<file path="src/rtl/network_controller_pkg.sv">
// -----------------------------------------------------------------------------
// nn_pkg: shared definitions for the step-activation network controller.
//   state_e    - controller FSM states (IDLE, LOAD, MAC, DONE)
//   W_WIDTH    - signed width of each weight and input element
//   ACC_WIDTH  - signed accumulator width (4 products of 8x8 cannot overflow)
//   NUM_UNITS  - number of neurons (one 32-bit weight word each)
//   NUM_INPUTS - inputs per neuron (NUM_INPUTS*W_WIDTH == 32)
// -----------------------------------------------------------------------------
package nn_pkg;

    localparam int unsigned W_WIDTH    = 8;
    localparam int unsigned ACC_WIDTH  = 18;
    localparam int unsigned NUM_UNITS  = 4;
    localparam int unsigned NUM_INPUTS = 4;

    typedef enum logic [1:0] {
        ST_IDLE,
        ST_LOAD,
        ST_MAC,
        ST_DONE
    } state_e;

endpackage

</file>
<file path="src/rtl/network_controller_if.sv">
// -----------------------------------------------------------------------------
// network_controller_if: host-side bus of the network controller.
//   weight_data  - packed weight word, byte k is the signed weight for input k
//   weight_addr  - unit index for a weight write
//   write_weight - level write strobe, sampled every cycle
//   start        - request one evaluation pass
//   in_data      - packed signed inputs, byte k is x[k]
//   result       - registered step outputs, bit u for unit u
//   busy         - evaluation in progress (LOAD or MAC)
//   done         - one-cycle completion pulse
//   write_err    - sticky flag: a weight write arrived while busy
// master = host side, slave = controller side.
// -----------------------------------------------------------------------------
interface network_controller_if #(
    parameter int unsigned NUM_UNITS = nn_pkg::NUM_UNITS
);
    logic [31:0]                  weight_data;
    logic [$clog2(NUM_UNITS)-1:0] weight_addr;
    logic                         write_weight;
    logic                         start;
    logic [31:0]                  in_data;
    logic [NUM_UNITS-1:0]         result;
    logic                         busy;
    logic                         done;
    logic                         write_err;

    modport master (
        output weight_data, weight_addr, write_weight, start, in_data,
        input  result, busy, done, write_err
    );

    modport slave (
        input  weight_data, weight_addr, write_weight, start, in_data,
        output result, busy, done, write_err
    );
endinterface

</file>
<file path="src/rtl/network_controller_mac.sv">
// -----------------------------------------------------------------------------
// mac_unit: combinational multiply-accumulate step plus step activation.
//   acc_i      - running signed sum
//   w_i, x_i   - signed weight and input element
//   acc_next_o - acc_i + w_i*x_i
//   fire_o     - acc_next_o strictly greater than THRESHOLD
// -----------------------------------------------------------------------------
module mac_unit #(
    parameter int unsigned W_WIDTH   = nn_pkg::W_WIDTH,
    parameter int unsigned ACC_WIDTH = nn_pkg::ACC_WIDTH,
    parameter int          THRESHOLD = 0
) (
    input  logic signed [ACC_WIDTH-1:0] acc_i,
    input  logic signed [W_WIDTH-1:0]   w_i,
    input  logic signed [W_WIDTH-1:0]   x_i,
    output logic signed [ACC_WIDTH-1:0] acc_next_o,
    output logic                        fire_o
);
    localparam logic signed [ACC_WIDTH-1:0] THR = ACC_WIDTH'(THRESHOLD);

    logic signed [2*W_WIDTH-1:0] prod;

    always_comb begin
        prod       = w_i * x_i;
        // Signed size cast sign-extends the product into the accumulator width.
        acc_next_o = acc_i + ACC_WIDTH'(prod);
        fire_o     = (acc_next_o > THR);
    end
endmodule

</file>
<file path="src/rtl/network_controller.sv">
// -----------------------------------------------------------------------------
// network_controller: sequential evaluator of NUM_UNITS step neurons.
// Holds the weight bank, FSM and unit/input counters; one MAC per cycle
// through mac_unit, so a pass is LOAD + NUM_UNITS*NUM_INPUTS MAC + DONE.
//   clk   - rising-edge clock
//   reset - asynchronous active-high reset
//   bus   - network_controller_if.slave (weights, start, inputs, status)
// Weight writes are accepted only in IDLE/DONE; writes while busy are dropped
// and flagged on write_err, which is cleared at the start of the next pass.
// -----------------------------------------------------------------------------
module network_controller
    import nn_pkg::*;
#(
    parameter int unsigned NUM_UNITS  = nn_pkg::NUM_UNITS,
    parameter int unsigned NUM_INPUTS = nn_pkg::NUM_INPUTS,
    parameter int unsigned W_WIDTH    = nn_pkg::W_WIDTH,
    parameter int          THRESHOLD  = 0
) (
    input  logic                clk,
    input  logic                reset,
    network_controller_if.slave bus
);
    localparam int unsigned AW = $clog2(NUM_UNITS);
    localparam int unsigned IW = $clog2(NUM_INPUTS);

    typedef logic [NUM_INPUTS-1:0][W_WIDTH-1:0] word_t;

    state_e                       state_q, state_d;
    word_t [NUM_UNITS-1:0]        w_q, w_d;
    word_t                        x_q, x_d;
    logic signed [ACC_WIDTH-1:0]  acc_q, acc_d;
    logic [AW-1:0]                u_q, u_d;
    logic [IW-1:0]                i_q, i_d;
    logic [NUM_UNITS-1:0]         result_q, result_d;
    logic                         werr_q, werr_d;

    logic signed [ACC_WIDTH-1:0]  acc_next;
    logic                         fire;
    logic                         last_i;
    logic                         last_u;

    assign last_i = (i_q == IW'(NUM_INPUTS - 1));
    assign last_u = (u_q == AW'(NUM_UNITS - 1));

    mac_unit #(
        .W_WIDTH   (W_WIDTH),
        .ACC_WIDTH (ACC_WIDTH),
        .THRESHOLD (THRESHOLD)
    ) u_mac (
        .acc_i      (acc_q),
        .w_i        (w_q[u_q][i_q]),
        .x_i        (x_q[i_q]),
        .acc_next_o (acc_next),
        .fire_o     (fire)
    );

    // State register
    always_ff @(posedge clk or posedge reset) begin
        if (reset) state_q <= ST_IDLE;
        else       state_q <= state_d;
    end

    // Next-state logic
    always_comb begin
        state_d = state_q;
        unique case (state_q)
            ST_IDLE: if (bus.start) state_d = ST_LOAD;
            ST_LOAD: state_d = ST_MAC;
            ST_MAC:  if (last_i && last_u) state_d = ST_DONE;
            ST_DONE: state_d = ST_IDLE;
            default: state_d = ST_IDLE;
        endcase
    end

    // FSM outputs
    always_comb begin
        bus.busy = (state_q == ST_LOAD) || (state_q == ST_MAC);
        bus.done = (state_q == ST_DONE);
    end

    // Datapath next-state
    always_comb begin
        w_d      = w_q;
        x_d      = x_q;
        acc_d    = acc_q;
        u_d      = u_q;
        i_d      = i_q;
        result_d = result_q;
        werr_d   = werr_q;

        if (bus.write_weight && (state_q == ST_IDLE || state_q == ST_DONE))
            w_d[bus.weight_addr] = bus.weight_data;

        unique case (state_q)
            ST_LOAD: begin
                x_d    = bus.in_data;
                acc_d  = '0;
                u_d    = '0;
                i_d    = '0;
                werr_d = 1'b0;
            end
            ST_MAC: begin
                if (last_i) begin
                    result_d[u_q] = fire;
                    acc_d         = '0;
                    i_d           = '0;
                    u_d           = u_q + AW'(1);
                end else begin
                    acc_d = acc_next;
                    i_d   = i_q + IW'(1);
                end
            end
            default: ;
        endcase

        // A rejected write in LOAD wins over the LOAD-time clear.
        if (bus.write_weight && (state_q == ST_LOAD || state_q == ST_MAC))
            werr_d = 1'b1;
    end

    always_ff @(posedge clk or posedge reset) begin
        if (reset) begin
            w_q      <= '0;
            x_q      <= '0;
            acc_q    <= '0;
            u_q      <= '0;
            i_q      <= '0;
            result_q <= '0;
            werr_q   <= 1'b0;
        end else begin
            w_q      <= w_d;
            x_q      <= x_d;
            acc_q    <= acc_d;
            u_q      <= u_d;
            i_q      <= i_d;
            result_q <= result_d;
            werr_q   <= werr_d;
        end
    end

    assign bus.result    = result_q;
    assign bus.write_err = werr_q;

endmodule

</file>
<file path="src/flat_wrapper.sv">
// flat-port wrapper written by rule: the top's interface ports become plain ports
module network_controller_flat import nn_pkg::*;
#(
    parameter int unsigned NUM_UNITS  = nn_pkg::NUM_UNITS,
    parameter int unsigned NUM_INPUTS = nn_pkg::NUM_INPUTS,
    parameter int unsigned W_WIDTH    = nn_pkg::W_WIDTH,
    parameter int          THRESHOLD  = 0
)
  (clk, reset, bus_weight_data, bus_weight_addr, bus_write_weight, bus_start, bus_in_data, bus_result, bus_busy, bus_done, bus_write_err);
  network_controller_if #(.NUM_UNITS(NUM_UNITS)) bus_i ();
  input  logic clk;
  input  logic reset;
  input wire logic [$bits(bus_i.weight_data)-1:0] bus_weight_data;
  input wire logic [$bits(bus_i.weight_addr)-1:0] bus_weight_addr;
  input wire logic [$bits(bus_i.write_weight)-1:0] bus_write_weight;
  input wire logic [$bits(bus_i.start)-1:0] bus_start;
  input wire logic [$bits(bus_i.in_data)-1:0] bus_in_data;
  output wire logic [$bits(bus_i.result)-1:0] bus_result;
  output wire logic [$bits(bus_i.busy)-1:0] bus_busy;
  output wire logic [$bits(bus_i.done)-1:0] bus_done;
  output wire logic [$bits(bus_i.write_err)-1:0] bus_write_err;
  assign bus_i.weight_data = bus_weight_data;
  assign bus_i.weight_addr = bus_weight_addr;
  assign bus_i.write_weight = bus_write_weight;
  assign bus_i.start = bus_start;
  assign bus_i.in_data = bus_in_data;
  assign bus_result = bus_i.result;
  assign bus_busy = bus_i.busy;
  assign bus_done = bus_i.done;
  assign bus_write_err = bus_i.write_err;
  network_controller #(.NUM_UNITS(NUM_UNITS), .NUM_INPUTS(NUM_INPUTS), .W_WIDTH(W_WIDTH), .THRESHOLD(THRESHOLD)) u_core (.clk(clk), .reset(reset), .bus(bus_i));
endmodule
</file>
<file path="config.mk">
export PLATFORM = asap7
export DESIGN_NAME = network_controller_flat
export DESIGN_NICKNAME = d
export VERILOG_FILES = /design/src/rtl/network_controller_pkg.sv /design/src/rtl/network_controller_if.sv /design/src/rtl/network_controller_mac.sv /design/src/rtl/network_controller.sv /design/src/flat_wrapper.sv
export SDC_FILE = /design/constraint.sdc
export NUM_CORES = 1
export LEC_CHECK = 0
export BUFFER_PORTS_ARGS = -buffer_cell BUFx2_ASAP7_75t_R
export CORE_AREA = 1 1 22.6 16.4
export CORNER = TC
export CTS_BUF_LIST = BUFx16f_ASAP7_75t_R
export CTS_CLUSTER_DIAMETER = 40
export DETAILED_ROUTE_END_ITERATION = 12
export DIE_AREA = 0 0 23.6 17.4
export GPL_ROUTABILITY_DRIVEN = 0
export PLACE_DENSITY = 0.78
export SYNTH_ARGS = -nofsm -noshare
export SYNTH_HDL_FRONTEND = slang
export SYNTH_HIERARCHICAL = 1
export SYNTH_MINIMUM_KEEP_SIZE = 0
export SYNTH_SLANG_ARGS = --single-unit
</file>
<file path="constraint.sdc">
# times in ps, capacitances in fF
create_clock -name clk -period 2340 [get_ports clk]
set_clock_uncertainty 20 [all_clocks]
set_input_delay 234 -clock clk [delete_from_list [all_inputs] [get_ports clk]]
set_output_delay 234 -clock clk [all_outputs]
set_load 10 [all_outputs]
</file>
# Word-level counts from Yosys, hierarchy flattened
# Index checks and enable logic that the tools add are counted.
# totals
output_inout_bits,7
regBits,189
elab_cells,80
in_bits,70
# classes
n_lt_le_gt_ge,6
n_reduce_logical,13
eq_ne,8
n_addsub,3
n_mul,1
mux,23
# op_table
op,n
$bwmux 128,1
$bmux 32 s2,1
$demux 32 s2,1
$mux 32,2
$pmux 18 s2,1
$bmux 8 s2,2
$add 18x16->18,1
$gt 18x1->1 const B,1
$mux 18,1
$mul 8x8->16,1
$mux 8,2
$lt 2x3->1 const B,3
$eq 2x2->1 const B,4
$mux 2,4
$pmux 2 s2,2
$pmux 2 s4,1
$reduce_and 2->1,3
$logic_and 1x1->1,5
$add 2x1->2 const B,2
$bwmux 4,1
$ge 2x1->1 const B,2
$ne 2x1->1 const B,2
$reduce_bool 2->1,2
$mux 1,3
5 further kinds,6

# Logic depth before layout (Yosys ltp)
# Gate-level depths: netlist of run 1.
# depth
ltp_word,8
depth_mapped,37
depth_no_buf,34

# Modules after synthesis
# The synthesis of run 1 kept the hierarchy.
# by_module_without_submodules
module,area_each_um2,cells_per_inst,seq_area_each_um2,instances
network_controller,143.088,949,71.646,1
mac_unit,50.286,449,0.000,1

# Worst setup path before layout of run 1
# No wires, ideal clock.
# synth_timing
path_kind,register to register
from,register u_core.u_q[0]
to,"register u_core.result_q[2], in the netlist u_core/bus.result[2]"
setup_ps,8.0
arrival_time_ps,1259.8
period_less_slack_ps,1287.8
path_buffers,3
path_stages_with_launch,35
setup_slack_ps,1052.2
required_time_ps,2312.0
path_cell_list,DFFASRHQNx1 > BUFx3 > BUFx2 > OA211x2 > OA33x2 > AO221x1 > BUFx2 > NAND2x1 > FAx1 > INVx1 > FAx1 > AND2x2 > FAx1 > OR4x1 > AO21x1 > AND2x2 > AND2x2 > FAx1 > AND3x1 > OAI21x1 > OA211x2 > NOR3x1 > AO21x1 > AO221x1 > AND3x1 > AOI221x1 > NOR2x1 > FAx1 > OR4x1 > OR4x1 > OR5x1 > OR5x1 > OA31x2 > OR3x1 > AND2x2
# synth_between
elab_chain_cells,8
elab_cells_between_ends,13
classes_between,1 x add/sub; 1 x mul; 3 x order compare; 7 x mux; 1 x reduce/logical
# synth_rtl
element,line_no,text
from (decl),network_controller.sv:32,"logic [AW-1:0] u_q, u_d;"
from (signal assigned),network_controller.sv:134,u_q <= u_d;
$bmux 32 s2,network_controller.sv:51,".w_i (w_q[u_q][i_q]),"
$mux 32 (implied by the code),network_controller.sv:51,
$bmux 8 s2,network_controller.sv:51,
$mux 8 (implied by the code),network_controller.sv:51,
$mul 8x8->16,network_controller_mac.sv:24,prod = w_i * x_i;
$add 18x16->18,network_controller_mac.sv:26,acc_next_o = acc_i + ACC_WIDTH'(prod);
named net u_core.acc_next[16],network_controller.sv:37,logic signed [ACC_WIDTH-1:0] acc_next;
$gt 18x1->1,network_controller_mac.sv:27,fire_o = (acc_next_o > THR);
named net u_core.fire,network_controller.sv:38,logic fire;
$bwmux 4,network_controller.sv:104,result_d[u_q] = fire;
to (signal assigned),network_controller.sv:136,result_q <= result_d;
to (decl),network_controller.sv:34,"logic [NUM_UNITS-1:0] result_q, result_d;"
# The timed path passes the listed nets, and every way through them passes these cells. The select of a mux whose other input is x is not followed.
# A chain may end at the register's enable or synchronous reset.

# Worst setup path in the final report of run 1
# layout_timing
from,register u_core.i_q[0]
to,"register u_core.result_q[0], in the netlist u_core/bus.result[0]"
# layout_between
elab_chain_cells,6
elab_cells_between_ends,10
classes_between,1 x add/sub; 1 x mul; 1 x order compare; 1 x eq/ne; 5 x mux; 1 x reduce/logical
# layout_rtl
element,line_no,text
from (decl),network_controller.sv:33,"logic [IW-1:0] i_q, i_d;"
from (signal assigned),network_controller.sv:135,i_q <= i_d;
$bmux 8 s2 (on tied branches),"network_controller.sv:51, network_controller.sv:52",
$mux 8 (on tied branches),"network_controller.sv:51, network_controller.sv:52",
$mul 8x8->16 (*),network_controller_mac.sv:24,
$add 18x16->18 (*),network_controller_mac.sv:26,
named net u_core.acc_next[16],network_controller.sv:37,
$gt 18x1->1 (*),network_controller_mac.sv:27,
named net u_core.fire,network_controller.sv:38,
$bwmux 4 (*),network_controller.sv:104,
# The timed path passes the listed nets; every way through them passes the cells marked *. The select of a mux whose other input is x is not followed.

==> qor.tcl, run 1 <==
set qor(die_area_um2) 411
set qor(vias_per_cell) 7.59
set qor(yosys-top-cells-area) {DFFASRHQNx1_ASAP7_75t_R 37%, NAND2x1_ASAP7_75t_R 11%, OA21x2_ASAP7_75t_R 9.2%}
set qor(detail_route.wl_per_cell_um) 2.28
set qor(area.growth.synth_to_final_pct) 8.09
set qor(drt_pre_antenna_iters) 5
set qor(mostFrequentLayoutCells) {244 x NAND2x1_ASAP7_75t_R, 193 x INVx1_ASAP7_75t_R, 189 x DFFASRHQNx1_ASAP7_75t_R, 189 x TIEHIx1_ASAP7_75t_R, 175 x OA21x2_ASAP7_75t_R}
set qor(avgSynthCellArea_um2) 0.138
set qor(max_clock_freq_mhz) 665
set qor(synth_area_um2) 193
set qor(grt_remaining_overflow) 0
set qor(synthDominantCellAreaShare_pct) 37.1
set qor(clock_path_buffers) 2
set qor(post_cts_resized) 0
set qor(drive_above_1_share_pct) 33.0
set qor(critPathSlowestCell) {INVx1_ASAP7_75t_R}
set qor(timing.final.crit_share_pct) 64.3
set qor(io_buffer_count) 76
set qor(fp-row-count) 56
set qor(setup.worst_path.class) {reg -> reg}
set qor(fp.dieH_um) 17.4
set qor(n_fill_cell) 1720
set qor(worst-r2r-setup-slack_ps) 837
set qor(rsz0062_at_grt) {no}
set qor(top_level_port_count) 77
set qor(clock_tree_from_tritoncts) {done}
set qor(synth.largest_area_cell) {DFFASRHQNx1_ASAP7_75t_R}
set qor(cts_setup_buffers) 0
set qor(global_route.usage.total_pct) 11.8
set qor(setup_failing_eps_final) 0
set qor(run_status) {finished clean}
set qor(drtIter0Drc) 484
set qor(final_count_of_pins_violating_max_slew) 0
set qor(routed-via-count) 13100
set qor(maxCapViolCount) 0
set qor(mostFrequentLayoutCell) {NAND2x1_ASAP7_75t_R}
set qor(worstSkewPairLatency_ps) 70
set qor(cts-hold-fix-buffers) 0
set qor(finalWirelength_mm) 3.94
set qor(drc_errors) 0
set qor(numCtsBuffers) 17
set qor(final_period_minus_worst_setup_slack_ps) 1503
set qor(timing.hold.worst.class) {reg -> reg}
set qor(yosysWarningCount) 34
set qor(die_width_um) 23.6
set qor(clock_h_tree_levels) 4
set qor(route.antenna.remaining_nets) 0
set qor(clock_pin_slew_on_the_worst_setup_and_hold_paths_ps) 14
set qor(via_count_of_the_first_global_routing_pass) 11600
set qor(synth_seq_cells) 189
set qor(ys_types) 42
set qor(timing.critical_path.to_type) {flop}
set qor(grt_start_max_net_pins) 112
set qor(timing.critical_path.required_ps) 2379
set qor(clock_tree_root) {BUFx16f_ASAP7_75t_R}
set qor(floorplan.initialDensity_pct) 59.4
set qor(path_max_fanout) 43
set qor(tightest_slew_ps) 263
set qor(critical_path_max_stage_delay_ps) 116
set qor(setup_tns_ps) 0
set qor(wire_length_of_the_first_global_routing_pass_mm) 6.20
set qor(dp_hpwl_mm) 2.86
set qor(clkSinkCount) 189
set qor(antenna-diode-count) 0
set qor(timing.critical_path.arrival_ps) 1542
set qor(critical-path-top-cell-by-count) {FAx1_ASAP7_75t_R}
set qor(final_net_count) 1732
set qor(timing.max_slew.rel_slack_pct) 17.9
set qor(synth.yosys.seq_area_share_pct) 37.1
set qor(start_kind) {flop}
set qor(netlist_instances) 1398
set qor(core_area_um2) 326
set qor(finalHoldViolCount) 0
-- per-layer routing --
layer	GRT usage (%)	wire length, um
M6	0	0
M2	31.2	1510
M5	1.63	50
M3	21.0	1750
M4	4.80	626
M7	0	0
-- layout make-up --
cell class | instances | area (um^2) | area share, %
sequential | 189 | 71.6 | 34.3
tie | 189 | 8.27 | 3.96
inverter | 193 | 8.51 | 4.07
tap | 112 | 3.27 | 1.56
clock inverter | 15 | 2.03 | 0.970
timing repair buffer | 85 | 6.44 | 3.08
clock buffer | 17 | 5.45 | 2.61
multi-input combinational | 924 | 103 | 49.5
-- synth_stat cells (all sizes together) --
cell type and instances:
OAI21 21, TIEHI 1, AO21 59, AND5 1
AOI21 3, NOR3 2, BUF 91, AND4 2
AO22 20, AO221 12, AND2 56, DFFASRHQN 189
OA33 5, NOR2 22, NAND3 1, OR4 18
OA22 2, INV 193, OR3 10, OA31 1
AO211 1, OA21 175, MAJ 12, OR5 4
NAND2 244, AO32 5, FA 63, AOI221 2
XOR2 17, AND3 14, XNOR2 59, OR2 30
OA211 59, AO31 4
-- per-stage QoR --
stage	area, um^2	setup WS, ps	utilization (%)	hold slack (ps)	cells
floorplan	202	1052	-	47.1	1586
global placement	202	889	61.9	49.4	1692
detailed placement	202	856	61.9	49.5	1692
CTS	209	850	64.2	50.0	1724
global route	209	788	64.2	51.4	1724
finish	209	837	64.2	50.3	1724
-- worst paths after layout --
check	start	to	depth (start not counted)
setup / recovery	u_core/i_q[0]	u_core/bus.result[0]	33
hold / removal	u_core/w_q[118]	u_core/w_q[118]	2
setup reg to reg	u_core/i_q[0]	u_core/bus.result[0]	33
hold reg to reg	u_core/w_q[118]	u_core/w_q[118]	2
max in group asynchronous	reset	u_core/w_q[96]	3
min in group asynchronous	reset	u_core/w_q[47]	2
-- kinds of logic after synthesis --
| kind of cell | count (synthesis) | synth area share [%] |
|---|---|---|
| compound gates | 369 | 20.9 |
| xor+xnor | 76 | 6.36 |
| fa+ha+maj | 75 | 7.47 |
| buf+inv | 284 | 9.45 |
| flops | 189 | 37.1 |
| other cells | 1 | 0.0226 |
| simple gates | 404 | 18.7 |
-- state kept, by name (all words and copies together), names as in the netlist --
register	flops
u_core/i_q	2
u_core/x_q	32
u_core/state_q	2
u_core/acc_q	18
u_core/bus.result	4
u_core/bus.write_err	1
u_core/u_q	2
u_core/w_q	128
-- critical path: cells and delay by family, from the launching register on --
family          cells  cell delay, ps
compound gates     10             328
flops               1              55
simple gates       15             522
fa+ha+maj           5             364
buf+inv             3             187
Power of run 1 is not shown: default switching activity piles up to over one toggle a cycle in this logic, so the estimate is an artifact.
==> run 2, diff against run 1 <==
Settings changed: ABC_AREA set to 1, CORE_AREA 1 1 22.6 16.4 to 1 1 23.6 17.1, DIE_AREA 0 0 23.6 17.4 to 0 0 24.6 18.1, PLACE_DENSITY 0.78 to 0.77.
Clock period 2340 ps to 1420 ps, I/O delays scaled along.
==> qor.tcl, run 2 <==
set qor(numCtsBuffers) 17 ;# unchanged
set qor(yosysWarningCount) 34 ;# unchanged
set qor(final_period_minus_worst_setup_slack_ps) 1325 ;# -178 ps
set qor(dpl_worst_slack_ps) 157 ;# -699 ps
set qor(regMostFlops) {u_core/w_q}
set qor(timing.critical_path.to_type) {flop}
set qor(clock_path_buffers) 2 ;# unchanged
set qor(tightest_slew_ps) 255 ;# -7.23 ps
set qor(area.growth.synth_to_final_pct) 5.02
set qor(timing.final.crit_share_pct) 93.3 ;# +29 points
set qor(rsz0062_at_grt) {no}
set qor(run_status) {finished clean}
set qor(floorplan.initialDensity_pct) 58.9 ;# -0.44 points
set qor(cts_setup_buffers) 0 ;# unchanged
set qor(ys_types) 37 ;# -12%
set qor(worstSkewPairLatency_ps) 66 ;# -4 ps
set qor(route.antenna.remaining_nets) 0 ;# unchanged
set qor(setup.worst_path.class) {reg -> reg}
set qor(multi_input_area_um2) 118 ;# +14%
set qor(setup_failing_eps_final) 0 ;# unchanged
set qor(vias_per_cell) 7.76 ;# +2.3%
set qor(hold_path_end) {u_core/w_q[33]}
set qor(critical_path_max_stage_delay_ps) 119 ;# +3 ps
set qor(clock_tree_root) {BUFx16f_ASAP7_75t_R}
set qor(finalNonFillerCells) 1749 ;# +1.5%
set qor(drc_errors) 0 ;# unchanged
set qor(cts-hold-fix-buffers) 0 ;# unchanged
set qor(worst_r2r_path_depth) 38 ;# +15%
set qor(layout_setup_ws_ps) 94.7 ;# -742 ps
set qor(post-synth-top-count-cell) {OAI21x1_ASAP7_75t_R}
set qor(finalHoldViolCount) 0 ;# unchanged
set qor(worst-r2r-setup-slack_ps) 95 ;# -742 ps
set qor(via_count_of_the_first_global_routing_pass) 12300 ;# +6.4%
set qor(mostFrequentLayoutCells) {217 x OAI21x1_ASAP7_75t_R, 189 x DFFASRHQNx1_ASAP7_75t_R, 189 x TIEHIx1_ASAP7_75t_R}
set qor(dp_hpwl_mm) 3.05 ;# +6.8%
set qor(synth.cells.most_frequent) {217 x OAI21x1_ASAP7_75t_R, 189 x DFFASRHQNx1_ASAP7_75t_R, 183 x NOR2x1_ASAP7_75t_R}
set qor(drt_pre_antenna_iters) 4 ;# -1
set qor(critPathSlowestCell) {NAND2x1_ASAP7_75t_R}
set qor(final_count_of_pins_violating_max_slew) 0 ;# unchanged
set qor(finalWirelength_mm) 4.25 ;# +7.8%
set qor(final_net_count) 1753 ;# +1.2%
set qor(synth_area_um2) 212 ;# +9.6%
set qor(reg2reg_to) {u_core/bus.result[3]}
set qor(top_level_port_count) 77 ;# unchanged
set qor(start_kind) {flop}
set qor(detail_route.wl_per_cell_um) 2.43 ;# +6.2%
set qor(maxCapViolCount) 0 ;# unchanged
set qor(io_buffer_count) 76 ;# unchanged
set qor(timing.hold.worst.class) {reg -> reg}
set qor(synth_async_sr_flop_share_pct) 100 ;# unchanged
set qor(ys.flop_type) {DFFASRHQNx1_ASAP7_75t_R}
set qor(largest_registers) {u_core/w_q (128), u_core/x_q (32), u_core/acc_q (18)}
set qor(clock_h_tree_levels) 4 ;# unchanged
set qor(timing.critical_path.required_ps) 1442 ;# -937 ps
set qor(area.sequential_um2) 71.6 ;# unchanged
set qor(largest_register_ffs) 128 ;# unchanged
set qor(global_route.usage.total_pct) 11.9 ;# +0.047 points
set qor(wire_length_of_the_first_global_routing_pass_mm) 6.72 ;# +8.4%
set qor(hold_depth) 1 ;# -1
set qor(grt_remaining_overflow) 0 ;# unchanged
set qor(path_max_fanout) 53 ;# +23%
set qor(clkSinkCount) 189 ;# unchanged
set qor(fp-row-count) 59 ;# +5.4%
set qor(die_width_um) 24.6 ;# +4.2%
set qor(synth.largest_area_cell) {DFFASRHQNx1_ASAP7_75t_R}
set qor(drtIter0Drc) 339 ;# -30%
set qor(antenna-diode-count) 0 ;# unchanged
set qor(routed-via-count) 13600 ;# +3.8%
set qor(max_clock_freq_mhz) 755 ;# +13%
set qor(launching_point_of_the_worst_reg2reg_path) {u_core/u_q[0]}
set qor(hold_path_startpoint) {u_core/w_q[33]}
set qor(clock_pin_slew_on_the_worst_setup_and_hold_paths_ps) 13 ;# about the same
set qor(fp.dieH_um) 18.1 ;# +4.0%
set qor(setup_tns_ps) 0 ;# unchanged
set qor(yosys-top-cells-area) {DFFASRHQNx1_ASAP7_75t_R 34%, OAI21x1_ASAP7_75t_R 12%, NAND3x1_ASAP7_75t_R 10%}
set qor(synth_seq_cells) 189 ;# unchanged
set qor(synth.yosys.seq_area_share_pct) 33.8 ;# -3.2 points
set qor(timing.max_slew.rel_slack_pct) 20.2 ;# +2.3 points
set qor(n_fill_cell) 1821 ;# +5.9%
set qor(timing.critical_path.arrival_ps) 1347 ;# -195 ps
set qor(die_area_um2) 445 ;# +8.4%
set qor(place.detailed.instances) 1718 ;# +1.5%
set qor(clock_tree_from_tritoncts) {done}
set qor(synthDominantCellAreaShare_pct) 33.8 ;# -3.2 points
set qor(post_cts_resized) 0 ;# unchanged
set qor(drive_above_1_share_pct) 16.1 ;# -17 points
set qor(netlist_instances) 1449 ;# +3.6%
set qor(avgSynthCellArea_um2) 0.146 ;# +5.7%
set qor(grt_start_max_net_pins) 108 ;# -3.6%
set qor(mostFrequentLayoutCell) {OAI21x1_ASAP7_75t_R}
set qor(core_area_um2) 360 ;# +10%
-- run 2: changes by cell type in the layout (fill, tap and decap cells not counted), moves of 58 or more --
cell                 change
NAND2x1_ASAP7_75t_R    -153
OA211x2_ASAP7_75t_R     -58
NAND3x1_ASAP7_75t_R    +132
OAI21x1_ASAP7_75t_R    +196
OA21x2_ASAP7_75t_R     -169
NOR2x1_ASAP7_75t_R     +161
-- run 2: how the worst max path moves through the flow --
| stage | startpoint | end | slack (ps) | depth (start not counted) |
|---|---|---|---|---|
| 2_1_floorplan | u_core/u_q[0] | u_core/bus.result[1] | 323 | 42 |
| 3_3_place_gp | u_core/u_q[1] | u_core/bus.result[3] | 185 | 38 |
| 3_5_place_dp | u_core/u_q[1] | u_core/bus.result[3] | 157 | 38 |
| 4_1_cts | u_core/u_q[1] | u_core/bus.result[3] | 150 | 38 |
| 5_1_grt | u_core/u_q[0] | u_core/bus.result[3] | 74 | 38 |
| 6_report | u_core/u_q[0] | u_core/bus.result[3] | 95 | 38 |
-- run 2: area by class of cell --
type | instances | share of cell area, %
sequential | 189 | 32.2
timing repair buffer | 92 | 3.34
tie | 189 | 3.72
clock buffer | 17 | 2.45
tap | 118 | 1.55
inverter | 156 | 3.12
clock inverter | 13 | 0.688
multi-input combinational | 975 | 52.9
-- run 2: critical path, delay by kind of cell (launching register included) --
family / cells / cell delay, ps
buffers and inverters: 6 / 150
adder cells (fa/ha/maj): 5 / 330
AO/OA/AOI/OAI: 12 / 231
AND/OR/NAND/NOR: 14 / 389
flip-flops: 1 / 67
XOR/XNOR: 1 / 46
-- run 2: cell families (layout without fill, tap and decap cells) --
| logic type | count (synthesis) | in the layout | share of synthesized area, % |
|---|---|---|---|
| simple gates | 486 | 486 | 25.5 |
| compound gates | 356 | 356 | 18.8 |
| buf+inv | 284 | 278 | 10.6 |
| flops | 189 | 189 | 33.8 |
| xor+xnor | 68 | 68 | 5.15 |
| fa+ha+maj | 65 | 65 | 6.19 |
| other cells | 1 | 189 | 0.0206 |
-- run 2: per-layer routing --
| metal | vias to the layer above | track usage [%] | wire, um |
|---|---|---|---|
| M7 | - | 0 | 0 |
| M6 | 0 | 0 | 0 |
| M5 | 0 | 2.11 | 71 |
| M4 | 69 | 3.17 | 599 |
| M3 | 1067 | 21.8 | 1960 |
| M2 | 7761 | 31.5 | 1620 |
| M1 | 4671 | - | - |
-- run 2: metrics by stage --
stage                     util, %  area (um^2)  hold WS [ps]
final                        61.9          222          35.6
after global routing         61.9          222          38.2
after CTS                    61.8          222          36.2
after detailed placement     59.8          215          36.5
after global placement       59.8          215          36.2
after floorplan                 -          220          34.2
Power of run 2 is left out for the same reason.
==> run 3, diff against run 2 <==
Settings changed: CORE_AREA 1 1 23.6 17.1 to 1 1 22.8 16.5, DIE_AREA 0 0 24.6 18.1 to 0 0 23.8 17.5, PLACE_DENSITY 0.77 to 0.78, SETUP_SLACK_MARGIN set to 15.0, SYNTH_HIERARCHICAL 1 to not set, SYNTH_MINIMUM_KEEP_SIZE 0 to not set.
==> qor.tcl, run 3 <==
set qor(grt_remaining_overflow) 0 ;# unchanged
set qor(fp-row-count) 57 ;# -3.4%
set qor(timing.critical_path.arrival_ps) 1296 ;# -51 ps
set qor(rsz0062_at_grt) {no}
set qor(setup.worst_path.class) {reg -> reg}
set qor(timing.critical_path.to_type) {flop}
set qor(critical_path_max_stage_delay_ps) 122 ;# +3 ps
set qor(routed-via-count) 13800 ;# +1.5%
set qor(drc_errors) 0 ;# unchanged
set qor(core_area_um2) 335 ;# -6.9%
set qor(finalNonFillerCells) 1895 ;# +8.3%
set qor(dp_hpwl_mm) 2.95 ;# -3.4%
set qor(setup_failing_eps_final) 0 ;# unchanged
set qor(mostFrequentLayoutCells) {316 x INVx1_ASAP7_75t_R, 224 x NOR2x1_ASAP7_75t_R, 189 x DFFASRHQNx1_ASAP7_75t_R, 189 x TIEHIx1_ASAP7_75t_R, 180 x AO21x1_ASAP7_75t_R}
set qor(run_status) {finished clean}
set qor(critPathSlowestCell) {DFFASRHQNx1_ASAP7_75t_R}
set qor(clock_path_buffers) 2 ;# unchanged
set qor(synth_async_sr_flop_share_pct) 100 ;# unchanged
set qor(top_level_port_count) 77 ;# unchanged
set qor(ys.flop_type) {DFFASRHQNx1_ASAP7_75t_R}
set qor(ys_types) 38 ;# +2.7%
set qor(io_buffer_count) 76 ;# unchanged
set qor(floorplan.initialDensity_pct) 58.9 ;# about the same
set qor(synth_area_um2) 197 ;# -6.8%
set qor(global_route.usage.total_pct) 12.0 ;# +0.19 points
set qor(largest_register_ffs) 128 ;# unchanged
set qor(maxCapViolCount) 0 ;# unchanged
set qor(synth.cells.most_frequent) {316 x INVx1_ASAP7_75t_R, 224 x NOR2x1_ASAP7_75t_R, 189 x DFFASRHQNx1_ASAP7_75t_R}
set qor(dpl_worst_slack_ps) 157 ;# +0.0740 ps
set qor(timing.max_slew.rel_slack_pct) 13.5 ;# -6.7 points
set qor(final_count_of_pins_violating_max_slew) 0 ;# unchanged
set qor(fp.dieH_um) 17.5 ;# -3.3%
set qor(max_clock_freq_mhz) 786 ;# +4.2%
set qor(yosys-top-cells-area) {DFFASRHQNx1_ASAP7_75t_R 36%, NOR2x1_ASAP7_75t_R 9.9%, AO21x1_ASAP7_75t_R 8.0%}
set qor(antenna-diode-count) 0 ;# unchanged
set qor(start_kind) {flop}
set qor(final_net_count) 1902 ;# +8.5%
set qor(m3RoutedLength_mm) 1.89 ;# -3.3%
set qor(synth.largest_area_cell) {DFFASRHQNx1_ASAP7_75t_R}
set qor(netlist_instances) 1541 ;# +6.3%
set qor(yosysWarningCount) 1 ;# -97%
set qor(vias_per_cell) 7.27 ;# -6.3%
set qor(timing.final.crit_share_pct) 89.5 ;# -3.8 points
set qor(finalWirelength_mm) 4.00 ;# -5.8%
set qor(via_count_of_the_first_global_routing_pass) 12600 ;# +2.5%
set qor(avgSynthCellArea_um2) 0.128 ;# -12%
set qor(regMostFlops) {u_core.w_q}
set qor(numCtsBuffers) 17 ;# unchanged
set qor(clock_h_tree_levels) 4 ;# unchanged
set qor(clock_tree_root) {BUFx16f_ASAP7_75t_R}
set qor(drtIter0Drc) 383 ;# +13%
set qor(drt_pre_antenna_iters) 4 ;# unchanged
set qor(grt_start_max_net_pins) 128 ;# +19%
set qor(largest_registers) {u_core.w_q (128), u_core.x_q (32), u_core.acc_q (18)}
set qor(final_period_minus_worst_setup_slack_ps) 1271 ;# -53.9 ps
set qor(tightest_slew_ps) 277 ;# +21.4 ps
set qor(wl_m2_mm) 1.51 ;# -6.6%
set qor(n_fill_cell) 1761 ;# -3.3%
set qor(post_cts_resized) 0 ;# unchanged
set qor(detail_route.wl_per_cell_um) 2.11 ;# -13%
set qor(setup_tns_ps) 0 ;# unchanged
set qor(clock_tree_from_tritoncts) {done}
set qor(synth_seq_cells) 189 ;# unchanged
set qor(cts-hold-fix-buffers) 0 ;# unchanged
set qor(route.antenna.remaining_nets) 0 ;# unchanged
set qor(clock_pin_slew_on_the_worst_setup_and_hold_paths_ps) 16 ;# +3 ps
set qor(wire_length_of_the_first_global_routing_pass_mm) 6.47 ;# -3.8%
set qor(drive_above_1_share_pct) 14.5 ;# -1.6 points
set qor(layout_setup_ws_ps) 149 ;# +53.9 ps
set qor(die_width_um) 23.8 ;# -3.3%
set qor(area.sequential_um2) 71.6 ;# unchanged
set qor(synthDominantCellAreaShare_pct) 36.3 ;# +2.5 points
set qor(timing.hold.worst.class) {reg -> reg}
set qor(post-synth-top-count-cell) {INVx1_ASAP7_75t_R}
set qor(mostFrequentLayoutCell) {INVx1_ASAP7_75t_R}
set qor(multi_input_area_um2) 105 ;# -11%
set qor(area.growth.synth_to_final_pct) 10.2
set qor(path_max_fanout) 26 ;# -51%
set qor(synth.yosys.seq_area_share_pct) 36.3 ;# +2.5 points
set qor(cts_setup_buffers) 0 ;# unchanged
set qor(clkSinkCount) 189 ;# unchanged
set qor(finalHoldViolCount) 0 ;# unchanged
set qor(place.detailed.instances) 1863 ;# +8.4%
set qor(die_area_um2) 417 ;# -6.5%
set qor(worstSkewPairLatency_ps) 71 ;# +5 ps
set qor(timing.critical_path.required_ps) 1445 ;# +3 ps
set qor(detailroute.wirelength.m4_um) 525 ;# -12%
run 3: cell types whose count changed in the layout (fill, tap and decap cells not counted), moves of 10 or more:
cell / before / now
AO22x1_ASAP7_75t_R: 0 / 24
NOR2x1_ASAP7_75t_R: 183 / 224
AO32x1_ASAP7_75t_R: 27 / 14
AND3x1_ASAP7_75t_R: 2 / 29
OA21x2_ASAP7_75t_R: 6 / 30
NAND2x1_ASAP7_75t_R: 91 / 101
OAI21x1_ASAP7_75t_R: 217 / 61
INVx1_ASAP7_75t_R: 153 / 316
AOI21x1_ASAP7_75t_R: 35 / 60
AO21x1_ASAP7_75t_R: 64 / 180
OAI22x1_ASAP7_75t_R: 3 / 25
AO221x1_ASAP7_75t_R: 0 / 20
NAND3x1_ASAP7_75t_R: 133 / 8
XOR2x2_ASAP7_75t_R: 60 / 35
run 3: stage by stage:
stage	hold WS, ps	util, %	cell area [um^2]
2_1_floorplan	36.0	-	206
3_3_place_gp	39.1	62.6	210
3_5_place_dp	39.3	62.6	210
4_1_cts	40.0	65.0	218
5_1_grt	41.3	65.0	218
6_report	40.3	65.0	218
run 3: final cells by class:
class | count | share of cell area, %
multi-input cells | 959 | 48.4
tie cells | 189 | 3.80
repair buffers | 87 | 3.02
inverters | 325 | 6.67
well taps | 114 | 1.53
clock inverters | 15 | 1.19
flip-flops and latches | 189 | 32.9
clock buffers | 17 | 2.51
run 3: worst paths after layout:
path,end,start,slack [ps],cells past startpoint
worst max-delay path,u_core.bus.result[3],u_core.u_q[0],149,35
worst min-delay path,u_core.acc_q[4],u_core.acc_q[4],40,1
worst max register to register,u_core.bus.result[3],u_core.u_q[0],149,35
worst min register to register,u_core.acc_q[4],u_core.acc_q[4],40,1
max in group asynchronous,u_core.w_q[0],reset,1105,3
min in group asynchronous,u_core.x_q[19],reset,82,2
run 3: per-layer routing:
metal	global-route usage [%]	part of all wire [%]	vias up
M6	0	0	0
M4	3.15	13	77
M2	31.3	38	7704
M5	2.05	1.7	0
M7	0	0	-
M3	23.0	47	1020
M1	-	-	4975
run 3: worst max-delay path, delay by kind of cell, from the launching register on:
kind / cells / cell delay [ps]
AOI/OAI and AO/OA: 8 / 172
xor gates and xnor gates: 1 / 39
adders and majority gates: 5 / 338
buffers and inverters: 7 / 213
DFF: 1 / 122
and+or+nand+nor: 14 / 334
run 3: logic make-up (layout without fill, tap and decap cells):
kind of cell	after synthesis	in the layout	synth area share, %
buffers and inverters	392	444	10.4
xor gates and xnor gates	52	52	4.23
AOI/OAI and AO/OA	422	422	23.0
other	1	189	0.0222
DFF	189	189	36.3
and+or+nand+nor	420	420	19.4
adders and majority gates	65	65	6.68
Power of run 3 is left out for the same reason.
